**config.mk**
```make
export PLATFORM = ihp-sg13g2
export DESIGN_NAME = seq_mult
export DESIGN_NICKNAME = d
export VERILOG_FILES = /design/src/rtl/seq_mult_pkg.sv /design/src/rtl/seq_mult_ctrl.sv /design/src/rtl/seq_mult.sv
export SDC_FILE = /design/constraint.sdc
export NUM_CORES = 1
export LEC_CHECK = 0
export BUFFER_PORTS_ARGS = -buffer_cell sg13g2_buf_2
export CAP_MARGIN = 20
export CORE_ASPECT_RATIO = 0.75
export CORE_MARGIN = 17
export CORE_UTILIZATION = 55
export CTS_CLUSTER_SIZE = 6
export DETAILED_ROUTE_END_ITERATION = 10
export HOLD_SLACK_MARGIN = 0.06
export PLACE_DENSITY = 0.91
export SKIP_LAST_GASP = 1
export SYNTH_ARGS = -nofsm -noshare
export SYNTH_HDL_FRONTEND = slang
export SYNTH_SLANG_ARGS = --single-unit
```
**constraint.sdc**
```tcl
create_clock -name clk -period 2.5 [get_ports clk]
set_input_delay 0.5 -clock clk [delete_from_list [all_inputs] [get_ports clk]]
set_output_delay 0.5 -clock clk [all_outputs]
set_load 0.01 [all_outputs]
```
**src/rtl/seq_mult_pkg.sv**
```systemverilog
// +----------------------------------------------------------------------+
// | seq_mult_pkg : shared state type and defaults for the shift-add mult  |
// | Rev 1.0                                                              |
// +----------------------------------------------------------------------+
`default_nettype none

package seq_mult_pkg;

  localparam int SEQ_MULT_DEFAULT_WIDTH = 16;

  typedef enum logic [1:0] {
    IDLE = 2'd0,
    RUN  = 2'd1,
    DONE = 2'd2
  } seq_mult_state_e;

endpackage

`default_nettype wire

```
**src/rtl/seq_mult_ctrl.sv**
```systemverilog
// +----------------------------------------------------------------------+
// | seq_mult_ctrl : IDLE/RUN/DONE sequencer issuing load/step/finish      |
// | Rev 1.0                                                              |
// +----------------------------------------------------------------------+
`default_nettype none

module seq_mult_ctrl
  import seq_mult_pkg::*;
(
  input  logic clk,
  input  logic rst_n,
  input  logic start,
  input  logic last,
  output logic load,
  output logic step,
  output logic finish,
  output logic busy,
  output logic done
);

  seq_mult_state_e r_state;
  seq_mult_state_e w_state_nxt;

  always_ff @(posedge clk or negedge rst_n) begin
    if (!rst_n) r_state <= IDLE;
    else        r_state <= w_state_nxt;
  end

  always_comb begin
    w_state_nxt = r_state;
    load        = 1'b0;
    step        = 1'b0;
    finish      = 1'b0;
    busy        = 1'b1;
    done        = 1'b0;
    case (r_state)
      IDLE: begin
        busy = 1'b0;
        if (start) begin
          load        = 1'b1;
          w_state_nxt = RUN;
        end
      end
      RUN: begin
        step = 1'b1;
        if (last) begin
          finish      = 1'b1;
          w_state_nxt = DONE;
        end
      end
      DONE: begin
        // start is deliberately ignored here; restart happens from IDLE
        done        = 1'b1;
        w_state_nxt = IDLE;
      end
      default: w_state_nxt = IDLE;
    endcase
  end

endmodule

`default_nettype wire

```
**src/rtl/seq_mult.sv**
```systemverilog
// +----------------------------------------------------------------------+
// | seq_mult : radix-2 sequential multiplier, optional signed operands.   |
// | Option macro SEQ_MULT_EARLY_DONE_EN stops once the multiplier is 0.   |
// | Rev 1.0                                                              |
// +----------------------------------------------------------------------+
`default_nettype none

module seq_mult
  import seq_mult_pkg::*;
#(
  parameter int WIDTH  = SEQ_MULT_DEFAULT_WIDTH,
  parameter bit SIGNED = 1'b0
) (
  input  logic                 clk,
  input  logic                 rst_n,
  input  logic                 start,
  input  logic [WIDTH-1:0]     a,
  input  logic [WIDTH-1:0]     b,
  output logic                 busy,
  output logic                 done,
  output logic [2*WIDTH-1:0]   product
);

  localparam int               c_CNT_W     = $clog2(WIDTH + 1);
  localparam logic [c_CNT_W-1:0] c_LAST_STEP = c_CNT_W'(WIDTH - 1);

  logic [2*WIDTH-1:0] r_mcand;
  logic [2*WIDTH-1:0] r_acc;
  logic [2*WIDTH-1:0] r_product;
  logic [WIDTH-1:0]   r_mplier;
  logic [c_CNT_W-1:0] r_count;
  logic               r_neg;

  logic [2*WIDTH-1:0] w_acc_nxt;
  logic [WIDTH-1:0]   w_mplier_nxt;
  logic [WIDTH-1:0]   w_mag_a;
  logic [WIDTH-1:0]   w_mag_b;
  logic               w_neg;
  logic               w_last;
  logic               w_load;
  logic               w_step;
  logic               w_finish;

  // Negating the most-negative value wraps back to 2^(WIDTH-1), which is
  // exactly the unsigned magnitude we need.
  generate
    if (SIGNED) begin : g_signed
      assign w_mag_a = a[WIDTH-1] ? (~a + 1'b1) : a;
      assign w_mag_b = b[WIDTH-1] ? (~b + 1'b1) : b;
      assign w_neg   = a[WIDTH-1] ^ b[WIDTH-1];
    end else begin : g_unsigned
      assign w_mag_a = a;
      assign w_mag_b = b;
      assign w_neg   = 1'b0;
    end
  endgenerate

  assign w_acc_nxt    = r_acc + (r_mplier[0] ? r_mcand : '0);
  assign w_mplier_nxt = r_mplier >> 1;

`ifdef SEQ_MULT_EARLY_DONE_EN
  assign w_last = (w_mplier_nxt == '0) || (r_count == c_LAST_STEP);
`else
  assign w_last = (r_count == c_LAST_STEP);
`endif

  seq_mult_ctrl u_ctrl (
    .clk    (clk),
    .rst_n  (rst_n),
    .start  (start),
    .last   (w_last),
    .load   (w_load),
    .step   (w_step),
    .finish (w_finish),
    .busy   (busy),
    .done   (done)
  );

  always_ff @(posedge clk or negedge rst_n) begin
    if (!rst_n) begin
      r_mcand   <= '0;
      r_acc     <= '0;
      r_mplier  <= '0;
      r_count   <= '0;
      r_neg     <= 1'b0;
      r_product <= '0;
    end else begin
      if (w_load) begin
        r_mcand  <= {{WIDTH{1'b0}}, w_mag_a};
        r_mplier <= w_mag_b;
        r_acc    <= '0;
        r_count  <= '0;
        r_neg    <= w_neg;
      end
      if (w_step) begin
        r_acc    <= w_acc_nxt;
        r_mcand  <= r_mcand << 1;
        r_mplier <= w_mplier_nxt;
        r_count  <= r_count + 1'b1;
      end
      // The final step's sum is folded in here so product is valid with done.
      if (w_finish) begin
        r_product <= r_neg ? (~w_acc_nxt + 1'b1) : w_acc_nxt;
      end
    end
  end

  assign product = r_product;

endmodule

`default_nettype wire

```
==> impl_metrics.tcl, run 1 <==
set metrics [dict create \
    clockBufferDepth 3 \
    arrival_ps 3140 \
    numCtsBuffers 49 \
    cts_tree "built" \
    port_buffers 68 \
    top_usage_layer "Metal2" \
    num_tap_cells 0 \
    ant_nets 0 \
    use_metal4_pct 0.378 \
    viasPerCell 6.80 \
    maxSlewHeadroom_pct 78.2 \
    critPathLaunchType "flop" \
    fp.coreArea_mm2 0.0238 \
    place_hpwl_um 20200 \
    period_share_pct 116 \
    die-area_mm2 0.0362 \
    syn-cell-area_mm2 0.0134 \
    firstDrtPassIters 5 \
    multi_input_area_mm2 0.00649 \
    drv_fanout 1 \
    syn2layout_area_growth_pct 21.4 \
    hold_path.class "flop to flop" \
    nFillCells 1082 \
    diodes 0 \
    nets 1180 \
    critPathMaxFanout 4 \
    drt-wirelength-per-cell_um 26.1 \
    cts-root-buf "buf_8" \
    hold_buffers 0 \
    grt_pass1_vias 7215 \
    synth_area_per_cell_um2 14.2 \
    synth-seq-area-share_pct 43.6 \
    ctsHtreeMaxLevel 5 \
    power_mw 9.20 \
    antenna_found_initial 0 \
    clk_latency_ps 370 \
    overflow 0 \
    final_util_pct 68.4 \
    slew_violations 0 \
    setup_slack_ps -397 \
    layout_commonest_cell "buf_1" \
    cts_num_sinks 119 \
    status "finished with violations" \
    yosys_warnings 1 \
    vias 7830 \
    grtUsagemetal3_pct 15.5 \
    max_slew.worst_pin.slew_ps 547 \
    first_iter_violations 733 \
    layout-drive-gt1-share_pct 13.9 \
    metal2_usage_pct 28.4 \
    fp-row-count 35 \
    fmax_mhz 345 \
    ff_latch_area_mm2 0.00586 \
    dieHeight_um 169 \
    grt_pass1_wl_um 46500 \
    final_cell_mix "167 x buf_1, 146 x o21ai_1, 116 x nand2_1" \
    hold_violations 0 \
    setup.worst_path.end_class "flop" \
    synthesis.nets 976 \
    maxCapViolCount 0 \
    p_leak_nw 596 \
    drc_errors 0 \
    grt_usage_pct 10.7 \
    dieWidth_um 214 \
    violations "max-fanout violations, negative setup slack" \
    fin_skew_ps 7.72 \
    path_clk_slew_ps 20 \
    synthCells 941 \
    pwr_density_cell_mw_per_mm2 566 \
    io_pins 69 \
    yosysUniqueCellTypes 30 \
    vdd_drop_max_uv 25300 \
    synth_seq_cells 119 \
    gp_congestion 0.494 \
    setup_violations 4 \
    crit_type "flop to flop" \
    start_util_pct 56.4 \
    worstPathRequired_ps 2740 \
    routed_wl_um 30100 \
    rsz0062_at_grt "yes" \
    grt_max_degree 17 \
    min_period_ps 2900 \
]
[metal layers]
layer / part of all wire [%] / wire (um)
Metal5: 0.16 / 48
Metal3: 40 / 12200
Metal2: 50 / 14900
Metal4: 9.8 / 2960
[path summary, 6_finish.rpt]
check                            from    endpoint  slack [ps]  cells past startpoint
max reg2reg                  r_acc[1]   r_acc[31]        -400                     19
max in group asynchronous       rst_n    r_acc[3]        1460                      4
min in group asynchronous       rst_n   r_acc[25]         510                      2
max                          r_acc[1]   r_acc[31]        -400                     19
min                        product[6]  product[6]         280                      2
min reg2reg                product[6]  product[6]         280                      2
[registers in the layout (all words and copies together), names as in the netlist]
| name | flops |
|---|---|
| product | 32 |
| r_count | 5 |
| r_mcand | 32 |
| r_mplier | 16 |
| u_ctrl.r_state | 2 |
| r_acc | 32 |
[through the flow]
stage	setup TNS, ps	cell area (um2)	hold slack [ps]	cells	setup slack [ps]
2_1_floorplan	0	13400	280	941	19.4
3_3_place_gp	0	14400	271	1067	68.0
3_5_place_dp	-94.4	14400	276	1067	-78.5
4_1_cts	-201	16100	282	1135	-65.1
5_1_grt	-1850	16200	301	1152	-477
6_report	-988	16200	279	1152	-397
[layout make-up]
class | count | share of cell area (%)
clock buffer | 49 | 9.26
clock inverter | 9 | 0.302
inverter | 65 | 2.19
multi-input combinational | 659 | 39.9
sequential | 119 | 36.0
timing repair buffer | 251 | 12.3
[synthesized netlist by cell type]
cell	number	area, um2
a21o_1	20	254
nand4_1	13	142
nor4_1	2	21.8
dfrbpq_1	119	5830
buf_8	1	23.6
and2_1	19	172
xor2_1	20	290
nor2b_1	23	209
a21oi_1	39	354
or3_1	1	12.7
o21ai_1	146	1320
and4_1	3	43.5
or2_1	9	81.6
and3_1	3	38.1
nand2_1	116	842
a221oi_1	10	145
mux2_1	3	54.4
or4_1	4	58.1
buf_2	11	99.8
nand3_1	26	236
nand2b_1	8	72.6
nand3b_1	5	63.5
a22oi_1	87	944
buf_4	3	43.5
nor3_1	15	136
nor4_2	1	21.8
buf_1	83	602
nor2_1	46	334
inv_1	65	354
xnor2_1	40	581
[cell families (layout without fill, tap and decap cells)]
kind of cell	Yosys count	in the layout	synth area share, %
AO/OA/AOI/OAI	302	302	22.6
XOR/XNOR	60	60	6.51
buffers and inverters	163	374	8.39
flip-flops	119	119	43.6
multiplexers	3	3	0.407
AND/OR/NAND/NOR	294	294	18.6
[repair_timing]
item / in CTS / in global routing
gates resized for setup: 20 / 16
setup endpoints to repair: 4 / 13
cloned: 0 / 0
pin swaps: 27 / 34
setup buffers: 10 / 20
endpoints found under the hold margin: 0 / 0
[critical path: stages (launching register included)]
cell and delay (ps):
dfrbpq_2 180, a22oi_1 140, o21ai_1 100, a221oi_1 180, nand3b_1 160, a221oi_1 120, o21ai_1 210, buf_1 130
a22oi_1 100, a221oi_1 170, buf_2 150, a22oi_1 120, nor3_1 160, a221oi_1 150, buf_1 120, a221oi_1 150
buf_2 130, buf_2 100, nand4_1 130, nand3b_1 80
[power by group]
part | total, mW | internal, mW | switching, mW
clock | 2.68 | 1.90 | 0.778
sequential | 4.09 | 3.62 | 0.474
combinational | 2.43 | 0.968 | 1.46
No activity file was read; power rests on OpenSTA's default activity.
==> run 2, diff against run 1 <==
CORE_MARGIN = 25   (was 17)
SLEW_MARGIN = 20   (was unset)
==> run 2 against run 1 <==
Compared with the run above:
- the run still ends with max-fanout violations, negative setup slack unresolved
- non-clock buffer count down 6
- final area increased by 0.15%
- total power grew 0.60%
- sequential share of layout area barely moved
- count of clock-buffer cells in the layout unchanged
- critical endpoint unchanged
- critical path depth is the same
- highest routed layer unchanged
==> impl_metrics.tcl, run 2 (same netlist as run 1, synthesis figures left out) <==
set metrics [dict create \
    status "finished with violations" \
    violations "max-fanout violations, negative setup slack" \
    syn2layout_area_growth_pct 21.5 \
    hold_buffers 0 \
    setup.worst_path.end_class "flop" \
    io_pins 69 \
    clk_latency_ps 370 \
    fp.coreArea_mm2 0.0238 \
    fp-row-count 35 \
    p_leak_nw 599 \
    cts-root-buf "buf_8" \
    post-place-cells 1049 \
    overflow 0 \
    dpl-instance-area_mm2 0.0143 \
    arrival_ps 2910 \
    vdd_drop_max_uv 10300 \
    place_hpwl_um 21400 \
    cp_common_cell "buf_2" \
    hold_violations 0 \
    worstPathRequired_ps 2750 \
    critPathMaxFanout 4 \
    diodes 0 \
    fmax_mhz 376 \
    clockBufferDepth 3 \
    hold_path.class "flop to flop" \
    crit_chain "and2_2, o21ai_1, nand3_1, o21ai_1, buf_2, buf_1, o21ai_1, nand4_1, nand4_1, buf_2, a22oi_1, a22oi_1, nor4_2, buf_2, nor2_1, or4_1, buf_2, a21oi_1, nand3b_1" \
    cpPeakStageDelay_ps 220 \
    first_iter_violations 837 \
    final_cell_mix "155 x buf_1, 146 x o21ai_1, 115 x nand2_1" \
    firstDrtPassIters 5 \
    critPathSlowestCell "or4_1" \
    drc_errors 0 \
    routed_wl_um 32500 \
    dieHeight_um 185 \
    antenna_found_initial 0 \
    gp_congestion 0.467 \
    layout-drive-gt1-share_pct 15.4 \
    setup_violations 4 \
    nFillCells 1045 \
    viasPerCell 6.87 \
    numCtsBuffers 49 \
    final_util_pct 68.5 \
    num_tap_cells 0 \
    port_buffers 68 \
    max_slew.worst_pin.slew_ps 609 \
    grt_pass1_vias 7511 \
    crit_type "flop to flop" \
    drv_fanout 1 \
    pwr_density_cell_mw_per_mm2 569 \
    maxCapViolCount 0 \
    maxSlewHeadroom_pct 75.7 \
    ctsHtreeMaxLevel 5 \
    min_period_ps 2660 \
    critPathLaunchType "flop" \
    power_mw 9.26 \
    rrSetupSlack_ps -160 \
    cp_top_family "simple AND/OR/NAND/NOR gates" \
    grt_max_degree 17 \
    setup_slack_ps -159 \
    nets 1174 \
    drt-wirelength-per-cell_um 28.4 \
    grt_pass1_wl_um 49600 \
    rsz0062_at_grt "yes" \
    vias 7869 \
    cts_tree "built" \
    start_util_pct 56.4 \
    slew_violations 0 \
    cp_num_buf_inv 5 \
    ant_nets 0 \
    fin_area_mm2 0.0163 \
    cts_num_sinks 119 \
    grt_usage_pct 9.88 \
    period_share_pct 106 \
    instances_no_fill 1146 \
    dieWidth_um 230 \
    fin_skew_ps 6.02 \
    pre_cts_slack_ps -55.8 \
    path_clk_slew_ps 30 \
    die-area_mm2 0.0426 \
    layout_commonest_cell "buf_1" \
]
==> run 2: cell types whose count changed in the layout (fill, tap and decap cells not counted), sizes merged <==
cell,delta
buf,-6
==> run 2: per-stage QoR <==
stage	setup TNS (ps)	hold WS, ps
finish	-394	278
floorplan	0	280
CTS	-59.6	283
global placement	0	271
detailed placement	-99.6	276
global route	-1430	301
==> run 2: final timing paths <==
check | startpoint | to | depth (start not counted)
setup / recovery | r_acc[17] | r_acc[31] | 19
hold / removal | product[17] | product[17] | 2
setup reg to reg | r_acc[17] | r_acc[31] | 19
hold reg to reg | product[17] | product[17] | 2
max in group asynchronous | rst_n | r_acc[5] | 4
min in group asynchronous | rst_n | product[26] | 1
==> run 2: power breakdown <==
group	internal (mW)	switching [mW]
clock network	1.90	0.775
logic	0.964	1.49
registers	3.62	0.513
==> run 2: tightest hold or removal path, stage by stage, from the launching register on <==
cell	delay (ps)
dfrbpq_1	170
nand2_1	30
o21ai_1	40
==> run 2: what timing repair did <==
action / in CTS / in global routing
hold endpoints to repair: 0 / 0
setup endpoints to repair: 6 / 13
pin swaps: 28 / 36
setup buffers: 28 / 18
gates cloned: 0 / 0
resized for setup: 16 / 28
==> run 2: routing by layer <==
layer,track usage (%),vias up,wire (um)
Metal3,14.3,542,13100
Metal2,25.7,3603,16500
Metal4,0.871,6,2900
Metal5,0.0495,-,78
Metal1,-,3718,-
==> run 2: cell type report <==
| type | instances | area (um2) | area share, % |
|---|---|---|---|
| timing repair buffer | 245 | 1980 | 12.1 |
| multi-input combinational | 659 | 6520 | 40.1 |
| inverter | 65 | 354 | 2.17 |
| sequential | 119 | 5870 | 36.1 |
| clock inverter | 9 | 49.0 | 0.301 |
| clock buffer | 49 | 1500 | 9.25 |
==> run 3, diff against run 2 <==
ABC_CLOCK_PERIOD_IN_PS = 2300   (was unset)
CORE_UTILIZATION = 40   (was 55)
PLACE_DENSITY = 0.72   (was 0.91)
clock period = 2.3 ns   (was 2.5 ns; I/O delays follow)
==> run 3 against run 2 <==
Compared with the run above:
- the flow still finishes with violations (max-fanout violations, negative setup slack)
- wire length is 9.4% lower
- count of clock-buffer cells in the layout stayed put
- sequential share of layout area is 0.87 points lower
- critical path depth is 3 lower
- setup slack worse by 140 ps
- global-route usage is 2.7 points lower
- largest cell class unchanged
- highest routed layer is now Metal4
==> impl_metrics.tcl, run 3 (same netlist as run 1, synthesis figures left out) <==
set metrics [dict create \
    syn2layout_area_growth_pct 24.4 \
    pwr_density_cell_mw_per_mm2 608 \
    first_iter_violations 324 \
    ff_latch_area_mm2 0.00586 \
    clk_latency_ps 370 \
    cp_top_family "compound AO/OA/AOI/OAI gates" \
    violations "max-fanout violations, negative setup slack" \
    cp_common_cell "o21ai_1" \
    crit_chain "and2_1, o21ai_1, nand3_1, o21ai_1, o21ai_1, o21ai_1, a22oi_1, a221oi_1, buf_2, a22oi_1, nor4_2, a221oi_1, buf_1, or4_1, and4_1, or3_1" \
    cpPeakStageDelay_ps 220 \
    nets 1216 \
    drv_fanout 1 \
    power_mw 10.1 \
    p_leak_nw 1110 \
    hold_buffers 0 \
    setup_slack_ps -296 \
    clockBufferDepth 3 \
    setup_violations 7 \
    drt-wirelength-per-cell_um 24.8 \
    top_usage_layer "Metal2" \
    io_pins 69 \
    gp_congestion 0.490 \
    fin_skew_ps 8.61 \
    maxCapViolCount 0 \
    fmax_mhz 385 \
    vdd_drop_max_uv 19100 \
    max_slew.worst_pin.slew_ps 291 \
    critPathLaunchType "flop" \
    post-place-cells 1101 \
    dpl-instance-area_mm2 0.0146 \
    cts_tree "built" \
    numCtsBuffers 49 \
    rsz0062_at_grt "yes" \
    ant_nets 0 \
    grt_pass1_wl_um 46900 \
    start_util_pct 41.0 \
    use_metal4_pct 0.122 \
    viasPerCell 6.12 \
    grt_max_degree 17 \
    arrival_ps 2840 \
    cts_num_sinks 119 \
    min_period_ps 2600 \
    place_hpwl_um 22000 \
    setup.worst_path.end_class "flop" \
    period_share_pct 113 \
    maxSlewHeadroom_pct 88.4 \
    instances_no_fill 1188 \
    multi_input_area_mm2 0.00652 \
    fp-row-count 41 \
    ctsHtreeMaxLevel 5 \
    grt_pass1_vias 7370 \
    critPathSlowestCell "o21ai_1" \
    dieWidth_um 261 \
    port_buffers 68 \
    metal2_usage_pct 17.3 \
    num_tap_cells 0 \
    final_util_pct 51.0 \
    final_cell_mix "191 x buf_1, 146 x o21ai_1, 115 x nand2_1" \
    worstPathRequired_ps 2550 \
    dieHeight_um 208 \
    antenna_found_initial 0 \
    vias 7267 \
    layout-drive-gt1-share_pct 15.1 \
    slew_violations 0 \
    die-area_mm2 0.0545 \
    firstDrtPassIters 4 \
    crit_type "flop to flop" \
    critPathMaxFanout 5 \
    diodes 0 \
    layout_commonest_cell "buf_1" \
    fp.coreArea_mm2 0.0327 \
    hold_path.class "flop to flop" \
    overflow 0 \
    hold_ws_ps 280 \
    cts-root-buf "buf_8" \
    cp_num_buf_inv 2 \
    drc_errors 0 \
    hold_violations 0 \
    status "finished with violations" \
    routed_wl_um 29500 \
    fin_area_mm2 0.0166 \
    path_clk_slew_ps 20 \
    nFillCells 1878 \
    grt_usage_pct 7.18 \
    grtUsagemetal3_pct 11.9 \
]
run 3: final timing paths:
kind	from	end	slack [ps]	cells after the start
max	r_acc[15]	product[31]	-300	16
min	product[24]	product[24]	280	2
max reg2reg	r_acc[15]	product[31]	-300	16
min reg2reg	product[24]	product[24]	280	2
max in group asynchronous	rst_n	product[10]	1420	3
min in group asynchronous	rst_n	r_mplier[3]	350	1
run 3: cell type report:
cell class	instances	area share [%]
multi-input cells	659	39.1
inverters	65	2.15
flip-flops and latches	119	35.2
clock inverters	9	0.294
repair buffers	287	14.2
clock buffers	49	9.04
run 3: metal layers:
| layer | wire (um) | share of wire [%] |
|---|---|---|
| Metal5 | 0 | 0 |
| Metal4 | 910 | 3.1 |
| Metal3 | 13700 | 46 |
| Metal2 | 14900 | 51 |
run 3: per-stage QoR:
step                      setup WS, ps  setup TNS [ps]
final                             -296            -742
after global routing              -454           -2690
after CTS                         -179           -1150
after detailed placement          -227            -869
after global placement            -105            -414
after floorplan                   -139            -233
run 3: worst min-delay path, stage by stage (launching register included):
cell and delay [ps]:
dfrbpq_1 170, nand2_1 30, o21ai_1 40
run 3: power by group:
| part | total (mW) | switching [mW] | internal [mW] |
|---|---|---|---|
| Clock | 2.91 | 0.839 | 2.07 |
| Combinational | 2.80 | 1.63 | 1.17 |
| Sequential | 4.41 | 0.471 | 3.93 |
| Total | 10.1 | 2.94 | 7.18 |
run 3: timing repair:
| item | 4_1_cts | 5_1_grt |
|---|---|---|
| pin swaps | 22 | 43 |
| resized for setup | 14 | 34 |
| endpoints found under the setup margin | 7 | 24 |
| setup buffers | 36 | 29 |
